### config.mk
export PLATFORM = ihp-sg13g2
export DESIGN_NAME = ram_access_master
export DESIGN_NICKNAME = d
export VERILOG_FILES = /design/src/rtl/ram_access_master.sv
export SDC_FILE = /design/constraint.sdc
export NUM_CORES = 1
export LEC_CHECK = 0
export ABC_AREA = 1
export BUFFER_PORTS_ARGS = -buffer_cell sg13g2_buf_2
export CORE_ASPECT_RATIO = 0.7
export CORE_MARGIN = 20
export CORE_UTILIZATION = 50
export CTS_CLUSTER_SIZE = 5
export DETAILED_ROUTE_END_ITERATION = 10
export GPL_TIMING_DRIVEN = 0
export PLACE_DENSITY_LB_ADDON = 0.08
export SKIP_CTS_REPAIR_TIMING = 1
export SLEW_MARGIN = 10
export SYNTH_ARGS = -nofsm -noshare
export SYNTH_HDL_FRONTEND = slang
export SYNTH_SLANG_ARGS = --single-unit
### constraint.sdc
create_clock -name clk -period 1.4 [get_ports clk]
set_input_delay 0.28 -clock clk [delete_from_list [all_inputs] [get_ports clk]]
set_output_delay 0.28 -clock clk [all_outputs]
set_load 0.02 [all_outputs]
### src/rtl/ram_access_master.sv
// ram_access_master: command-driven sequencer for a simple single-port RAM
// controller. It accepts single or burst read/write commands on a valid/ready
// port, issues one RAM strobe per beat and returns read data on a valid/ready
// response port with full backpressure.
//
// Ports:
//   clk, rst_n        clock (rising edge), asynchronous active-low reset
//   cmd_*             command handshake; cmd_len is beats-1 (1..16 beats)
//   rsp_*             read response handshake
//   done              one-cycle pulse when a burst completes
//   mem_*             RAM controller strobes, address and data
// All outputs are registered.
module ram_access_master #(
    parameter int unsigned READ_LATENCY = 1,
    parameter int unsigned ADDR_W       = 8,
    parameter int unsigned DATA_W       = 8
) (
    input  logic              clk,
    input  logic              rst_n,
    input  logic              cmd_valid,
    output logic              cmd_ready,
    input  logic              cmd_write,
    input  logic [ADDR_W-1:0] cmd_addr,
    input  logic [DATA_W-1:0] cmd_wdata,
    input  logic [3:0]        cmd_len,
    output logic              rsp_valid,
    input  logic              rsp_ready,
    output logic [DATA_W-1:0] rsp_rdata,
    output logic              done,
    output logic              mem_write_en,
    output logic              mem_read_en,
    output logic [ADDR_W-1:0] mem_address,
    output logic [DATA_W-1:0] mem_data_in,
    input  logic [DATA_W-1:0] mem_data_out
);

    localparam int unsigned LEN_W = 4;
    localparam int unsigned LAT_W = 3;
    localparam int unsigned ST_W  = 3;

    localparam logic [ST_W-1:0] ST_IDLE      = 3'd0;
    localparam logic [ST_W-1:0] ST_WRITE     = 3'd1;
    localparam logic [ST_W-1:0] ST_READ_REQ  = 3'd2;
    localparam logic [ST_W-1:0] ST_READ_WAIT = 3'd3;
    localparam logic [ST_W-1:0] ST_RESP      = 3'd4;

    // Last value of the latency counter before read data is captured.
    localparam logic [LAT_W-1:0] LAT_LAST = LAT_W'(READ_LATENCY - 1);

    logic [ST_W-1:0]   state_q,  state_d;
    logic [LEN_W-1:0]  beat_q,   beat_d;
    logic [LEN_W-1:0]  len_q,    len_d;
    logic [LAT_W-1:0]  lat_q,    lat_d;

    logic              cmd_ready_d;
    logic              rsp_valid_d;
    logic [DATA_W-1:0] rsp_rdata_d;
    logic              done_d;
    logic              mem_write_en_d;
    logic              mem_read_en_d;
    logic [ADDR_W-1:0] mem_address_d;
    logic [DATA_W-1:0] mem_data_in_d;

    // State, counters and all outputs registered together.
    always_ff @(posedge clk or negedge rst_n) begin
        if (!rst_n) begin
            state_q      <= ST_IDLE;
            beat_q       <= '0;
            len_q        <= '0;
            lat_q        <= '0;
            cmd_ready    <= 1'b0;
            rsp_valid    <= 1'b0;
            rsp_rdata    <= '0;
            done         <= 1'b0;
            mem_write_en <= 1'b0;
            mem_read_en  <= 1'b0;
            mem_address  <= '0;
            mem_data_in  <= '0;
        end else begin
            state_q      <= state_d;
            beat_q       <= beat_d;
            len_q        <= len_d;
            lat_q        <= lat_d;
            cmd_ready    <= cmd_ready_d;
            rsp_valid    <= rsp_valid_d;
            rsp_rdata    <= rsp_rdata_d;
            done         <= done_d;
            mem_write_en <= mem_write_en_d;
            mem_read_en  <= mem_read_en_d;
            mem_address  <= mem_address_d;
            mem_data_in  <= mem_data_in_d;
        end
    end

    // Next state and next register values. mem_address and mem_data_in
    // double as the running beat address and write data.
    always_comb begin
        state_d        = state_q;
        beat_d         = beat_q;
        len_d          = len_q;
        lat_d          = lat_q;
        cmd_ready_d    = 1'b0;
        rsp_valid_d    = 1'b0;
        rsp_rdata_d    = rsp_rdata;
        done_d         = 1'b0;
        mem_write_en_d = 1'b0;
        mem_read_en_d  = 1'b0;
        mem_address_d  = mem_address;
        mem_data_in_d  = mem_data_in;

        case (state_q)
            ST_IDLE: begin
                cmd_ready_d = 1'b1;
                if (cmd_valid && cmd_ready) begin
                    cmd_ready_d   = 1'b0;
                    len_d         = cmd_len;
                    beat_d        = '0;
                    mem_address_d = cmd_addr;
                    if (cmd_write) begin
                        state_d        = ST_WRITE;
                        mem_write_en_d = 1'b1;
                        mem_data_in_d  = cmd_wdata;
                    end else begin
                        state_d       = ST_READ_REQ;
                        mem_read_en_d = 1'b1;
                    end
                end
            end

            // One beat per cycle; the registered strobe already shows beat_q.
            ST_WRITE: begin
                if (beat_q == len_q) begin
                    state_d     = ST_IDLE;
                    done_d      = 1'b1;
                    cmd_ready_d = 1'b1;
                end else begin
                    beat_d         = beat_q + LEN_W'(1);
                    mem_write_en_d = 1'b1;
                    mem_address_d  = mem_address + ADDR_W'(1);
                    mem_data_in_d  = mem_data_in + DATA_W'(1);
                end
            end

            ST_READ_REQ: begin
                state_d = ST_READ_WAIT;
                lat_d   = '0;
            end

            // Capture on the edge that ends the last wait cycle.
            ST_READ_WAIT: begin
                if (lat_q == LAT_LAST) begin
                    rsp_rdata_d = mem_data_out;
                    rsp_valid_d = 1'b1;
                    state_d     = ST_RESP;
                end else begin
                    lat_d = lat_q + LAT_W'(1);
                end
            end

            // Hold the response until the consumer takes it.
            ST_RESP: begin
                rsp_valid_d = 1'b1;
                if (rsp_ready) begin
                    rsp_valid_d = 1'b0;
                    if (beat_q == len_q) begin
                        state_d     = ST_IDLE;
                        done_d      = 1'b1;
                        cmd_ready_d = 1'b1;
                    end else begin
                        state_d       = ST_READ_REQ;
                        beat_d        = beat_q + LEN_W'(1);
                        mem_read_en_d = 1'b1;
                        mem_address_d = mem_address + ADDR_W'(1);
                    end
                end
            end

            default: begin
                state_d = ST_IDLE;
            end
        endcase
    end

endmodule

==> impl.org, run 1 <==
** Run status
- Result of the run :: completed

** STA
- Max transition margin :: approximately nine tenths
- Fin Clk Skew :: between 0.006 and 0.007 ns
- Smallest hold slack :: between 0.2 and 0.25 ns
- Max Clk Rate :: 765 MHz
- Sum Neg Setup Slack :: 0 ns
- Slack of the critical path :: ~0.092 ns
- The max-slew violation count is 0.
- Final Hold Fails :: 0
- The number of max-fanout violations in the final report was 0.
- Endpoints failing setup :: 0
- Tmin final :: approximately 1.3 ns
- After layout, the worst path uses between 90 and 100% of the clock period.
- At the pin with the least slew margin, the transition time is approximately 0.24 ns.

** Final layout
- Share of final-layout standard cells stronger than drive strength 1 :: 30.2%
- # nets final :: about 380
- Ant diodes :: 0
- Counting the fill cells in the layout gives 404.
- Final std cell area, no fill :: between 0.005 and 0.006 mm²
- Synth-to-layout area growth :: 21.2%

** Critical path
- Crit path buf inv count :: 8
- Required time worst endpoint :: 1.50 ns
- Maximum fanout along the worst path :: 8
- Critical path depth in cells :: 13
- The worst setup path is launched from a flip-flop.
- Worst stage delay on the critical path :: between 0.2 and 0.25 ns
- Category of the critical setup timing path :: reg2reg
- The cell that appears most often on the critical path is buf_8.
- Flop-to-flop setup slack :: slightly above 0.09 ns
- Among cell families on the critical path, the largest total delay comes from buffers and inverters.
- Cell depth of the worst flop-to-flop path :: 13
- Data on the critical path arrives at its endpoint at ~1.4 ns.
- The worst register-to-register path begins at state_q[1]$_DFFE_PN0P_.
- Walking the worst path, the cells encountered are inv_4 > nand3_1 > buf_8 > buf_4 > nand2_2 > buf_8 > buf_8 > inv_8 > buf_16 > buf_4 > nor2_2 > a22oi_1 > o21ai_1.
- Worst setup path startpoint :: state_q[1]$_DFFE_PN0P_
- STA classifies the critical path endpoint as a flip-flop.
- Max stage delay cell, worst path :: dfrbpq_2

** Synth
- Summing the sequential cell areas from Yosys gives 50.7% of the chip area.
- The most used flip-flop cell after synthesis is dfrbpq_1.
- Synth top area share :: between 50% and 60%
- Synthesized Nets :: between 200 and 300
- In this run, synthesis produced a sequential element count of 43.
- Synth Area per Inst :: about 16 µm²
- Post-Synthesis Cells :: 258
- Yosys warning count :: 1
- By area the synthesized netlist is led by dfrbpq_1 (51%), nand2_1 (7.0%), nor2_1 (5.6%).
- The synthesized netlist occupies a cell area of 0.00416 mm².
- List of most frequent post-synthesis cells :: dfrbpq_1 (43), nand2_1 (40), nor2_1 (32)
- The biggest area contributor in the post-synthesis netlist is dfrbpq_1.
- The synthesized netlist contains 27 unique library cells.
- Yosys instantiated no cell more often than dfrbpq_1.

** Clock network
- After clock tree synthesis, the clock-pin slew on the worst setup and hold paths is approximately 0.05 ns.
- TritonCTS built the clock tree.
- TritonCTS buffer count :: 9
- Source-to-sink clock delay at the later pin of the worst-skew pair :: roughly 0.23 ns
- CTS Buffer Depth :: 2
- The H-tree was split into 3 levels.
- For this design, the sink count on the clock tree is 43.
- CTS root buf :: buf_4

** Hold path
- Worst hold path startpoint :: cmd_addr[0]
- The path class of the tightest hold or removal check is in2reg.
- Counting instances, the worst hold path has a depth of 3.

** Global route
- Largest net degree at the start of global routing :: 9
- The first global-routing pass estimated 12.9 mm of wire.
- Overflow left after global routing :: 0
- The via count of the first global-routing pass came to just over 2000.
- The number of antenna violations at the first check in global routing was 0.
- All-Layer GR Usage :: between 6 and 7%

** Power and ir drop
- Power spread over the standard cell area amounts to ~1100 mW/mm².
- For this design the total switching power over the nets is ~1.9 mW.
- Summing internal, switching and leakage power gives approximately 5.6 mW.
- The clock network accounts for under 10% of the total power.
- The internal power of the cells totals 3.75 mW.
- Sequential cells burn 47.7% of the power.
- Combinational Power Share :: a little over two fifths
- The analysis attributes to cell leakage a power of 202 nW.
- IR analysis of the VDD net gives a maximum drop of 0.0105 V.
- Net switching is roughly 33% of the power.

** Floorplanning
- Well tap count :: 0
- Number of rows created at floorplan :: 19
- The floorplan step set the die width to about 150 µm.
- Initial standard-cell utilization of the core :: between 50 and 60%
- # IOs :: 62
- The floorplan step set the die height to between 100 and 150 µm.
- The total area inside the core boundary comes to 0.00779 mm².
- Die outline area :: 0.0173 mm²

** Place
- Setup slack at placement :: -0.314 ns
- HPWL reported at the end of detailed placement :: just under 7 mm
- During placement, the flow inserted port buffers numbering between 60 and 70.
- Area after DPL :: slightly below 0.005 mm²
- Weighted congestion reported at the end of routability-driven placement :: just under 0.5

** Detailed routing
- Across all layers, the routed design uses between 1500 and 2000 vias.
- After detailed routing, the average wire length per cell comes to approximately 24 µm.
- The routed design uses 104 µm of Metal4 wire.
- Sum of routed wire length over all layers :: between 8 and 9 mm
- Drt first pass iters :: 4
- Metal2 Wirelength :: 3.99 mm
- Detailed-route vias per instance :: 5.58
- DRC violation count after routing :: 0
- In this run, the number of DRC markers left after iteration 0 of detailed routing was 47.
- The routed design uses approximately 4.3 mm of Metal3 wire.
- Once detail routing completed, the nets flagged for antenna violations numbered 0.

** Job
- Max-capacitance violation count :: 0
## worst paths after layout
| path | end |
|---|---|
| min | mem_address[0]$_DFFE_PN0P_ |
| max | mem_address[5]$_DFFE_PN0P_ |
| max reg2reg | mem_address[5]$_DFFE_PN0P_ |
| max in group asynchronous | mem_data_in[2]$_DFFE_PN0P_ |
| min reg2reg | mem_data_in[7]$_DFFE_PN0P_ |
| min in group asynchronous | state_q[2]$_DFFE_PN0P_ |
## layout by cell type (no fill, tap or decap), types with 5 or more instances in the layout
| master | instances |
|---|---|
| buf_1 | 13 |
| nand2_1 | 40 |
| mux2_1 | 12 |
| o21ai_1 | 18 |
| inv_1 | 32 |
| dfrbpq_1 | 41 |
| nor2_2 | 5 |
| nand3_1 | 14 |
| buf_2 | 64 |
| nand2_2 | 5 |
| nor2_1 | 32 |
| buf_4 | 11 |
| buf_8 | 6 |
| a21oi_1 | 21 |
## metrics by stage
step,util (%),std cells
5_1_grt,64.7,351
6_report,64.7,351
2_1_floorplan,-,258
4_1_cts,63.9,348
3_3_place_gp,60.5,319
3_5_place_dp,61.9,334
## flip-flops by register name (all words and copies together) (netlist names)
register      count
beat_q            4
state_q           3
len_q             4
mem_address       8
mem_data_in       8
mem_write_en      1
mem_read_en       1
rsp_rdata         8
cmd_ready         1
lat_q             3
done              1
rsp_valid         1
## kinds of logic after synthesis
| family | after synthesis | share of synthesized area, % |
|---|---|---|
| AO/OA/AOI/OAI | 46 | 10.6 |
| flip-flops | 43 | 50.7 |
| AND/OR/NAND/NOR | 113 | 22.7 |
| buffers and inverters | 40 | 9.42 |
| multiplexers | 12 | 5.24 |
| XOR/XNOR | 4 | 1.40 |
## tightest hold or removal path: cells and delay by family
family                 cells  cell delay [ns]
and+or+nand+nor            1             0.03
buffers and inverters      1             0.06
AOI/OAI and AO/OA          1             0.05
## metal layers
layer / up-vias / track usage (%) / share of wire [%]
Metal4: 0 / 0 / 1.2
Metal3: 22 / 12.4 / 51
Metal5: - / 0 / 0
Metal1: 1056 / - / -
Metal2: 881 / 14.7 / 48
## cell type report
type	instances	area, µm²	area share, %
clock inverters	5	27.2	0.540
flip-flops and latches	43	2110	41.9
multi-input cells	175	1660	32.9
clock buffers	9	131	2.59
inverters	33	220	4.36
repair buffers	79	719	14.3
plain buffers	7	172	3.42
## power groups by stage
stage	logic, mW	clock network, mW	registers (mW)
final	2.41	0.528	2.68
after global placement	2.21	0	2.68
after CTS	2.34	0.540	2.68
after floorplan	1.41	0	2.85
after global routing	2.66	0.583	2.73
after detailed placement	2.32	0	2.70
No activity file was read; power rests on OpenSTA's default activity.
==> inputs of run 2 (changes only) <==
- BUFFER_PORTS_ARGS: -buffer_cell sg13g2_buf_2 -> unset
- DONT_BUFFER_PORTS: unset -> 1
==> impl.org, run 2 (same netlist as run 1, synthesis figures left out) <==
** Critical path
- Crit path buf inv count :: 8
- Max stage delay cell, worst path :: dfrbpq_2
- Worst Path Arrival :: 1.41 ns
- Crit path cell chain :: inv_4 > nand3_1 > buf_8 > buf_4 > nand2_2 > buf_8 > buf_8 > inv_8 > buf_16 > buf_4 > nor3_2 > a21oi_1 > a21oi_2
- Maximum fanout along the worst path :: 8
- Worst stage delay on the critical path :: about 0.22 ns
- Category of the critical setup timing path :: reg2reg
- Cell family contributing the most delay on the critical path :: buffers and inverters
- Data on the critical path is required at its endpoint by 1.51 ns.
- Dominant cell type by count on the critical path :: buf_8
- Sort of element at the end of the critical path :: flip-flop
- Setup crit start kind :: flip-flop

** Place
- Post-Place Cells :: around 270
- In this run the cell area measured after placement is 0.00422 mm².
- Input/output buffers :: 0
- Detailed placement finished with a half-perimeter wire length of ~5.8 mm.
- Setup slack at placement :: -0.325 ns
- Routability-driven placement finished with a final weighted congestion of between 0.4 and 0.5.

** Floorplanning
- 62 I/O pins were placed.
- Core Footprint :: slightly below 0.008 mm²
- Well tap count :: 0
- Overall die height :: between 100 and 150 µm
- Initial standard-cell utilization of the core :: between 50 and 60%
- The initialized floorplan defines 19 standard-cell rows.
- The die covers around 0.017 mm².
- Overall die width :: 149 µm

** Clock network
- For the worst-skew pair, the clock arrives at the later sink with an insertion delay of between 0.2 and 0.25 ns.
- Clock input transition at the sequential cells of the worst setup and hold paths :: roughly 0.040 ns
- Sinks on the clock net :: 43
- CTS root buf :: buf_4
- Counting the buffers created by CTS gives 9.
- The clock passes through at most 2 buffers.
- CTS built an H-tree with a depth of 3.
- CTS tree :: built

** Run status
- The run finished with clean final reports.

** Detailed routing
- Summed over all layers, the routed wires come to between 7 and 8 mm.
- DR top layer :: Metal4
- DRC violation count after routing :: 0
- Routed length per instance :: between 20 and 30 µm
- Metal3 WL :: between 4 and 5 mm
- After detailed routing, the number of vias per cell comes to 6.06.
- Detail Route Metal4 WL :: 142 µm
- Metal2 Wirelength :: approximately 3.4 mm
- The detail route stage leaves a number of antenna-violating nets equal to 0.
- The detailed router finished its first iteration with 80 violations.
- Overall via count from detail_route :: roughly 1700
- Drt first pass iters :: 4

** Final layout
- Ant diodes :: 0
- Leaving out fill and tap cells, the most frequent cells in the layout are nand2_1 (40), dfrbpq_1 (40), nor2_1 (32), inv_1 (32), a21oi_1 (21).
- Synth-to-layout area growth :: 6.63%
- Post-route insts no fill :: 283
- Final std cell area, no fill :: ~0.0044 mm²
- Count of filler cells inserted in the layout :: between 400 and 500
- Registers with the most flip-flops :: mem_address: 8 flops, mem_data_in: 8 flops, rsp_rdata: 8 flops
- # nets final :: 313
- Share of final-layout standard cells stronger than drive strength 1 :: between 15 and 20%

** Global route
- Entering global routing, the biggest net connects 44 pins.
- Global routing finished with a remaining overflow of 0.
- Number of global-route vias before repair :: between 1500 and 2000
- All-Layer GR Usage :: 6.19%
- The number of antenna violations at the first check in global routing came to 0.
- The first global-routing pass estimated ~12 mm of wire.

** STA
- Across all hold checks on the routed design, the worst slack comes to roughly 0.14 ns.
- Pins over their fanout limit :: 0
- Actual transition at the worst max-transition pin :: 0.208 ns
- Endpoints failing setup :: 0
- Setup repair after global routing left no endpoint under its margin.
- Max transition margin :: roughly 90%
- The max-slew violation count came to 0.
- In the finished design, the share of the clock period the worst path needs comes to between 90% and 100%.
- Max Clk Rate :: between 700 and 800 MHz
- The routed design could run at a clock period as short as ~1.3 ns.
- In the post-route analysis, the smallest setup slack over all paths is slightly above 0.1 ns.
- Fin Clk Skew :: 0.00467 ns
- The number of failing hold endpoints at the final stage is 0.

** Job
- The tool flagged a number of max-cap violations equal to 0.

** Power and ir drop
- Of the total power, combinational logic draws about a third.
- Net switching is about a third of the power.
- P_leak :: ~240 nW
- The internal power of the cells totals 3.54 mW.
- Sequential power share :: around 56%
- After layout, the design draws a total of 5.31 mW.
- Areal power density over the cells :: 1200 mW/mm²
- Relative contribution of the clock network to total power :: approximately a tenth
- The worst-case IR drop observed on VDD is approximately 0.010 V.
- Psw :: around 1.8 mW

** Hold path
- Class of the worst hold path :: in2reg
## run 2: changes by cell type in the layout (fill, tap and decap cells not counted)
cell	delta
dfrbpq_2	+1
dfrbpq_1	-1
buf_1	-6
buf_2	-62
## run 2: final timing paths
path | slack, ns | endpoint | cells after the start | startpoint
min in group asynchronous | 0.15 | mem_data_in[7]$_DFFE_PN0P_ | 0 | rst_n
max in group asynchronous | 1.21 | mem_data_in[4]$_DFFE_PN0P_ | 0 | rst_n
worst max-delay path | 0.10 | mem_address[4]$_DFFE_PN0P_ | 13 | state_q[1]$_DFFE_PN0P_
worst max register to register | 0.10 | mem_address[4]$_DFFE_PN0P_ | 13 | state_q[1]$_DFFE_PN0P_
worst min-delay path | 0.14 | mem_read_en$_DFF_PN0_ | 1 | cmd_write
worst min register to register | 0.32 | beat_q[2]$_DFFE_PN0P_ | 2 | beat_q[2]$_DFFE_PN0P_
## run 2: final cells by class
class                      instances  area [µm²]  share of cell area [%]
clock inverter                     5        27.2                   0.614
timing repair buffer              11         112                    2.54
clock buffer                       9         131                    2.95
buffer                             7         172                    3.89
inverter                          33         220                    4.95
multi-input combinational        175        1660                    37.4
sequential                        43        2110                    47.6
## run 2: worst reg2reg max path, delay by kind of cell (launching register included)
family	cells	stage delay, ns
compound gates	2	0.11
buf+inv	8	0.59
flops	1	0.22
simple gates	3	0.27
## run 2: stage by stage
stage | TNS, ns | util, %
6_report | 0 | 56.9
5_1_grt | 0 | 56.9
4_1_cts | -2.39 | 56.1
3_5_place_dp | -2.24 | 54.1
3_3_place_gp | 0 | 53.4
2_1_floorplan | 0 | -
## run 2: power groups by stage
stage	logic, mW	registers [mW]	clock network (mW)
2_1_floorplan	1.41	2.85	0
3_3_place_gp	1.65	2.98	0
3_5_place_dp	1.74	2.99	0
4_1_cts	1.75	2.96	0.546
5_1_grt	2.04	3.01	0.598
6_report	1.83	2.95	0.526
## run 2: per-layer routing
metal   track usage (%)  up-vias
Metal4                0        0
Metal1                -      917
Metal5                0        -
Metal3             11.9       23
Metal2             12.9      776
==> inputs of run 3 (changes only) <==
- clock period: 1.4 -> 1.3 ns (I/O delays scaled with it)
==> impl.org, run 3 (same netlist as run 1, synthesis figures left out) <==
** Clock network
- Max H-tree Level :: 3
- After clock tree synthesis, the clock-pin slew on the worst setup and hold paths is ~0.05 ns.
- The later pin in the worst-skew pair is clocked with a latency of ~0.23 ns.
- CTS root buf :: buf_4
- The clock passes through at most 2 buffers.
- TritonCTS built the clock tree.
- Counting every sink on the clock net gives 43.
- TritonCTS buffer count :: 9

** Place
- Routability-driven placement finished with a final weighted congestion of 0.492.
- The placed instances occupy a cell area of between 0.004 and 0.005 mm².
- Input/output buffers :: 0
- Post-Place Cells :: around 270
- Setup slack at placement :: -0.425 ns
- HPWL reported at the end of detailed placement :: approximately 5.8 mm

** Final layout
- Ant diodes :: 0
- Count of filler cells inserted in the layout :: approximately 400
- Of the cells placed in the final design, the portion with a size suffix greater than 1 is 17.2%.
- Final std cell area, no fill :: ~0.0046 mm²
- In the final layout, the multi-input gates occupy about 0.0017 mm².
- Post-route insts no fill :: 290
- Synth-to-layout area growth :: 10.3%
- Register area :: approximately 0.0021 mm²
- After the last flow step, the layout net total stands at 320.
- Measured on the finished design, the core utilization comes to around three fifths.
- In the final layout, the registers with the most flip-flops are mem_address: 8 flops, mem_data_in: 8 flops, rsp_rdata: 8 flops.
- Most frequent cells in the layout :: nand2_1 (40), dfrbpq_1 (40), inv_1 (32)

** Critical path
- Of all nets on the critical path, the largest fanout is 8.
- Worst Path Arrival :: between 1 and 1.5 ns
- Sort of element at the end of the critical path :: flip-flop
- Category of the critical setup timing path :: reg2reg
- Counting cells, the worst reg-to-reg path comes to 13.
- STA puts the critical path data required time at 1.41 ns.
- Setup crit start kind :: flip-flop

** STA
- Endpoints failing setup :: 0
- At the pin with the least slew margin, the transition time is between 0.2 and 0.25 ns.
- After layout, the worst path uses about 95% of the clock period.
- Final Hold Fails :: 0
- Max transition margin :: between 90% and 100%
- Timing would allow up to a little over 800 MHz.
- Final number of max-transition violations :: 0
- The number of max-fanout violations in the final report came to 0.
- Tmin final :: roughly 1.2 ns
- Setup slack closes at 0.0658 ns.
- Fin Clk Skew :: about 0.0058 ns

** Global route
- The via count of the first global-routing pass is between 1500 and 2000.
- Number of antenna violations at the first check in global routing :: 0
- After global routing the overflow that remains totals 0.
- Largest net degree at the start of global routing :: 44
- All-Layer GR Usage :: under 10%
- Global-route wire length before repair :: between 10 and 15 mm

** Power and ir drop
- In this run, flip-flops and latches consume ~53% of the power.
- Combinational Power Share :: approximately 37%
- Power spread over the standard cell area amounts to between 1000 and 1500 mW/mm².
- The analysis attributes to cell leakage a power of approximately 230 nW.
- Proportion of total power due to net switching :: roughly a third
- The clock network is responsible for 9.6% of the overall power.
- Psw :: slightly below 2 mW
- Internal Dissipation :: ~4 mW
- Maximum vdd ir drop :: 0.0121 V
- Total power after layout :: about 6 mW

** Detailed routing
- Sum of routed wire length over all layers :: between 7 and 8 mm
- Detailed-route vias per instance :: 6.01
- In this run, the number of DRC markers left after iteration 0 of detailed routing was between 60 and 70.
- Routed length per instance :: between 20 and 30 µm
- Final antenna-violating net count :: 0
- The detailed router placed ~1700 vias in this run.
- Drt first pass iters :: 4
- For this run, design rule violations remaining after detail routing come to 0.

** Floorplanning
- Overall die width :: around 150 µm
- Number of rows created at floorplan :: 19
- Core Footprint :: between 0.007 and 0.008 mm²
- Overall die height :: about 120 µm
- Well tap count :: 0
- Once the floorplan was initialized, standard cells occupied about 53% of the core.
- Die outline area :: ~0.017 mm²
- During I/O placement, the number of pins put on the boundary was just over 60.

** Hold path
- Hold Path Stages :: 1
- Class of the worst hold path :: in2reg

** Run status
- The run finished with clean final reports.

** Job
- Across the run, the number of max-cap violations was 0.
run 3: power by group through the flow:
stage | registers (mW) | clock network (mW) | logic, mW
global route | 3.24 | 0.644 | 2.45
CTS | 3.19 | 0.588 | 1.88
finish | 3.18 | 0.573 | 2.22
detailed placement | 3.22 | 0 | 1.87
global placement | 3.21 | 0 | 1.77
floorplan | 3.07 | 0 | 1.52
run 3: metal layers:
layer | routed length (µm) | track usage, % | part of all wire (%)
Metal3 | 4040 | 11.9 | 52
Metal4 | 155 | 0 | 2.0
Metal5 | 0 | 0 | 0
Metal2 | 3570 | 12.9 | 46
run 3: worst paths after layout:
path                                              endpoint  slack, ns              startpoint
worst max-delay path            mem_address[5]$_DFFE_PN0P_       0.07  state_q[1]$_DFFE_PN0P_
worst min-delay path                 mem_read_en$_DFF_PN0_       0.11               cmd_write
worst max register to register  mem_address[5]$_DFFE_PN0P_       0.07  state_q[1]$_DFFE_PN0P_
worst min register to register       beat_q[2]$_DFFE_PN0P_       0.33   beat_q[2]$_DFFE_PN0P_
max in group asynchronous       mem_data_in[4]$_DFFE_PN0P_       1.13                   rst_n
min in group asynchronous             lat_q[1]$_DFFE_PN0P_       0.13                   rst_n
run 3: worst max-delay path: stages, from the launching register on:
cell	delay, ns
dfrbpq_2	0.22
inv_4	0.03
nand3_1	0.11
buf_8	0.11
buf_16	0.07
nand2_2	0.05
buf_8	0.08
buf_16	0.07
inv_8	0.03
buf_16	0.07
buf_16	0.07
nor2_2	0.05
a22oi_1	0.06
o21ai_1	0.09
run 3: area by class of cell:
| class | count | share of cell area (%) |
|---|---|---|
| clock inverters | 5 | 0.594 |
| multi-input cells | 175 | 36.3 |
| plain buffers | 7 | 3.76 |
| clock buffers | 9 | 2.85 |
| repair buffers | 18 | 5.66 |
| inverters | 33 | 4.79 |
| flip-flops and latches | 43 | 46.1 |
run 3: metrics by stage:
step                hold WS, ns  TNS, ns
floorplan                 0.290        0
global placement          0.306        0
detailed placement        0.311    -4.03
CTS                       0.112    -4.18
global route              0.107  -0.0210
finish                    0.115        0
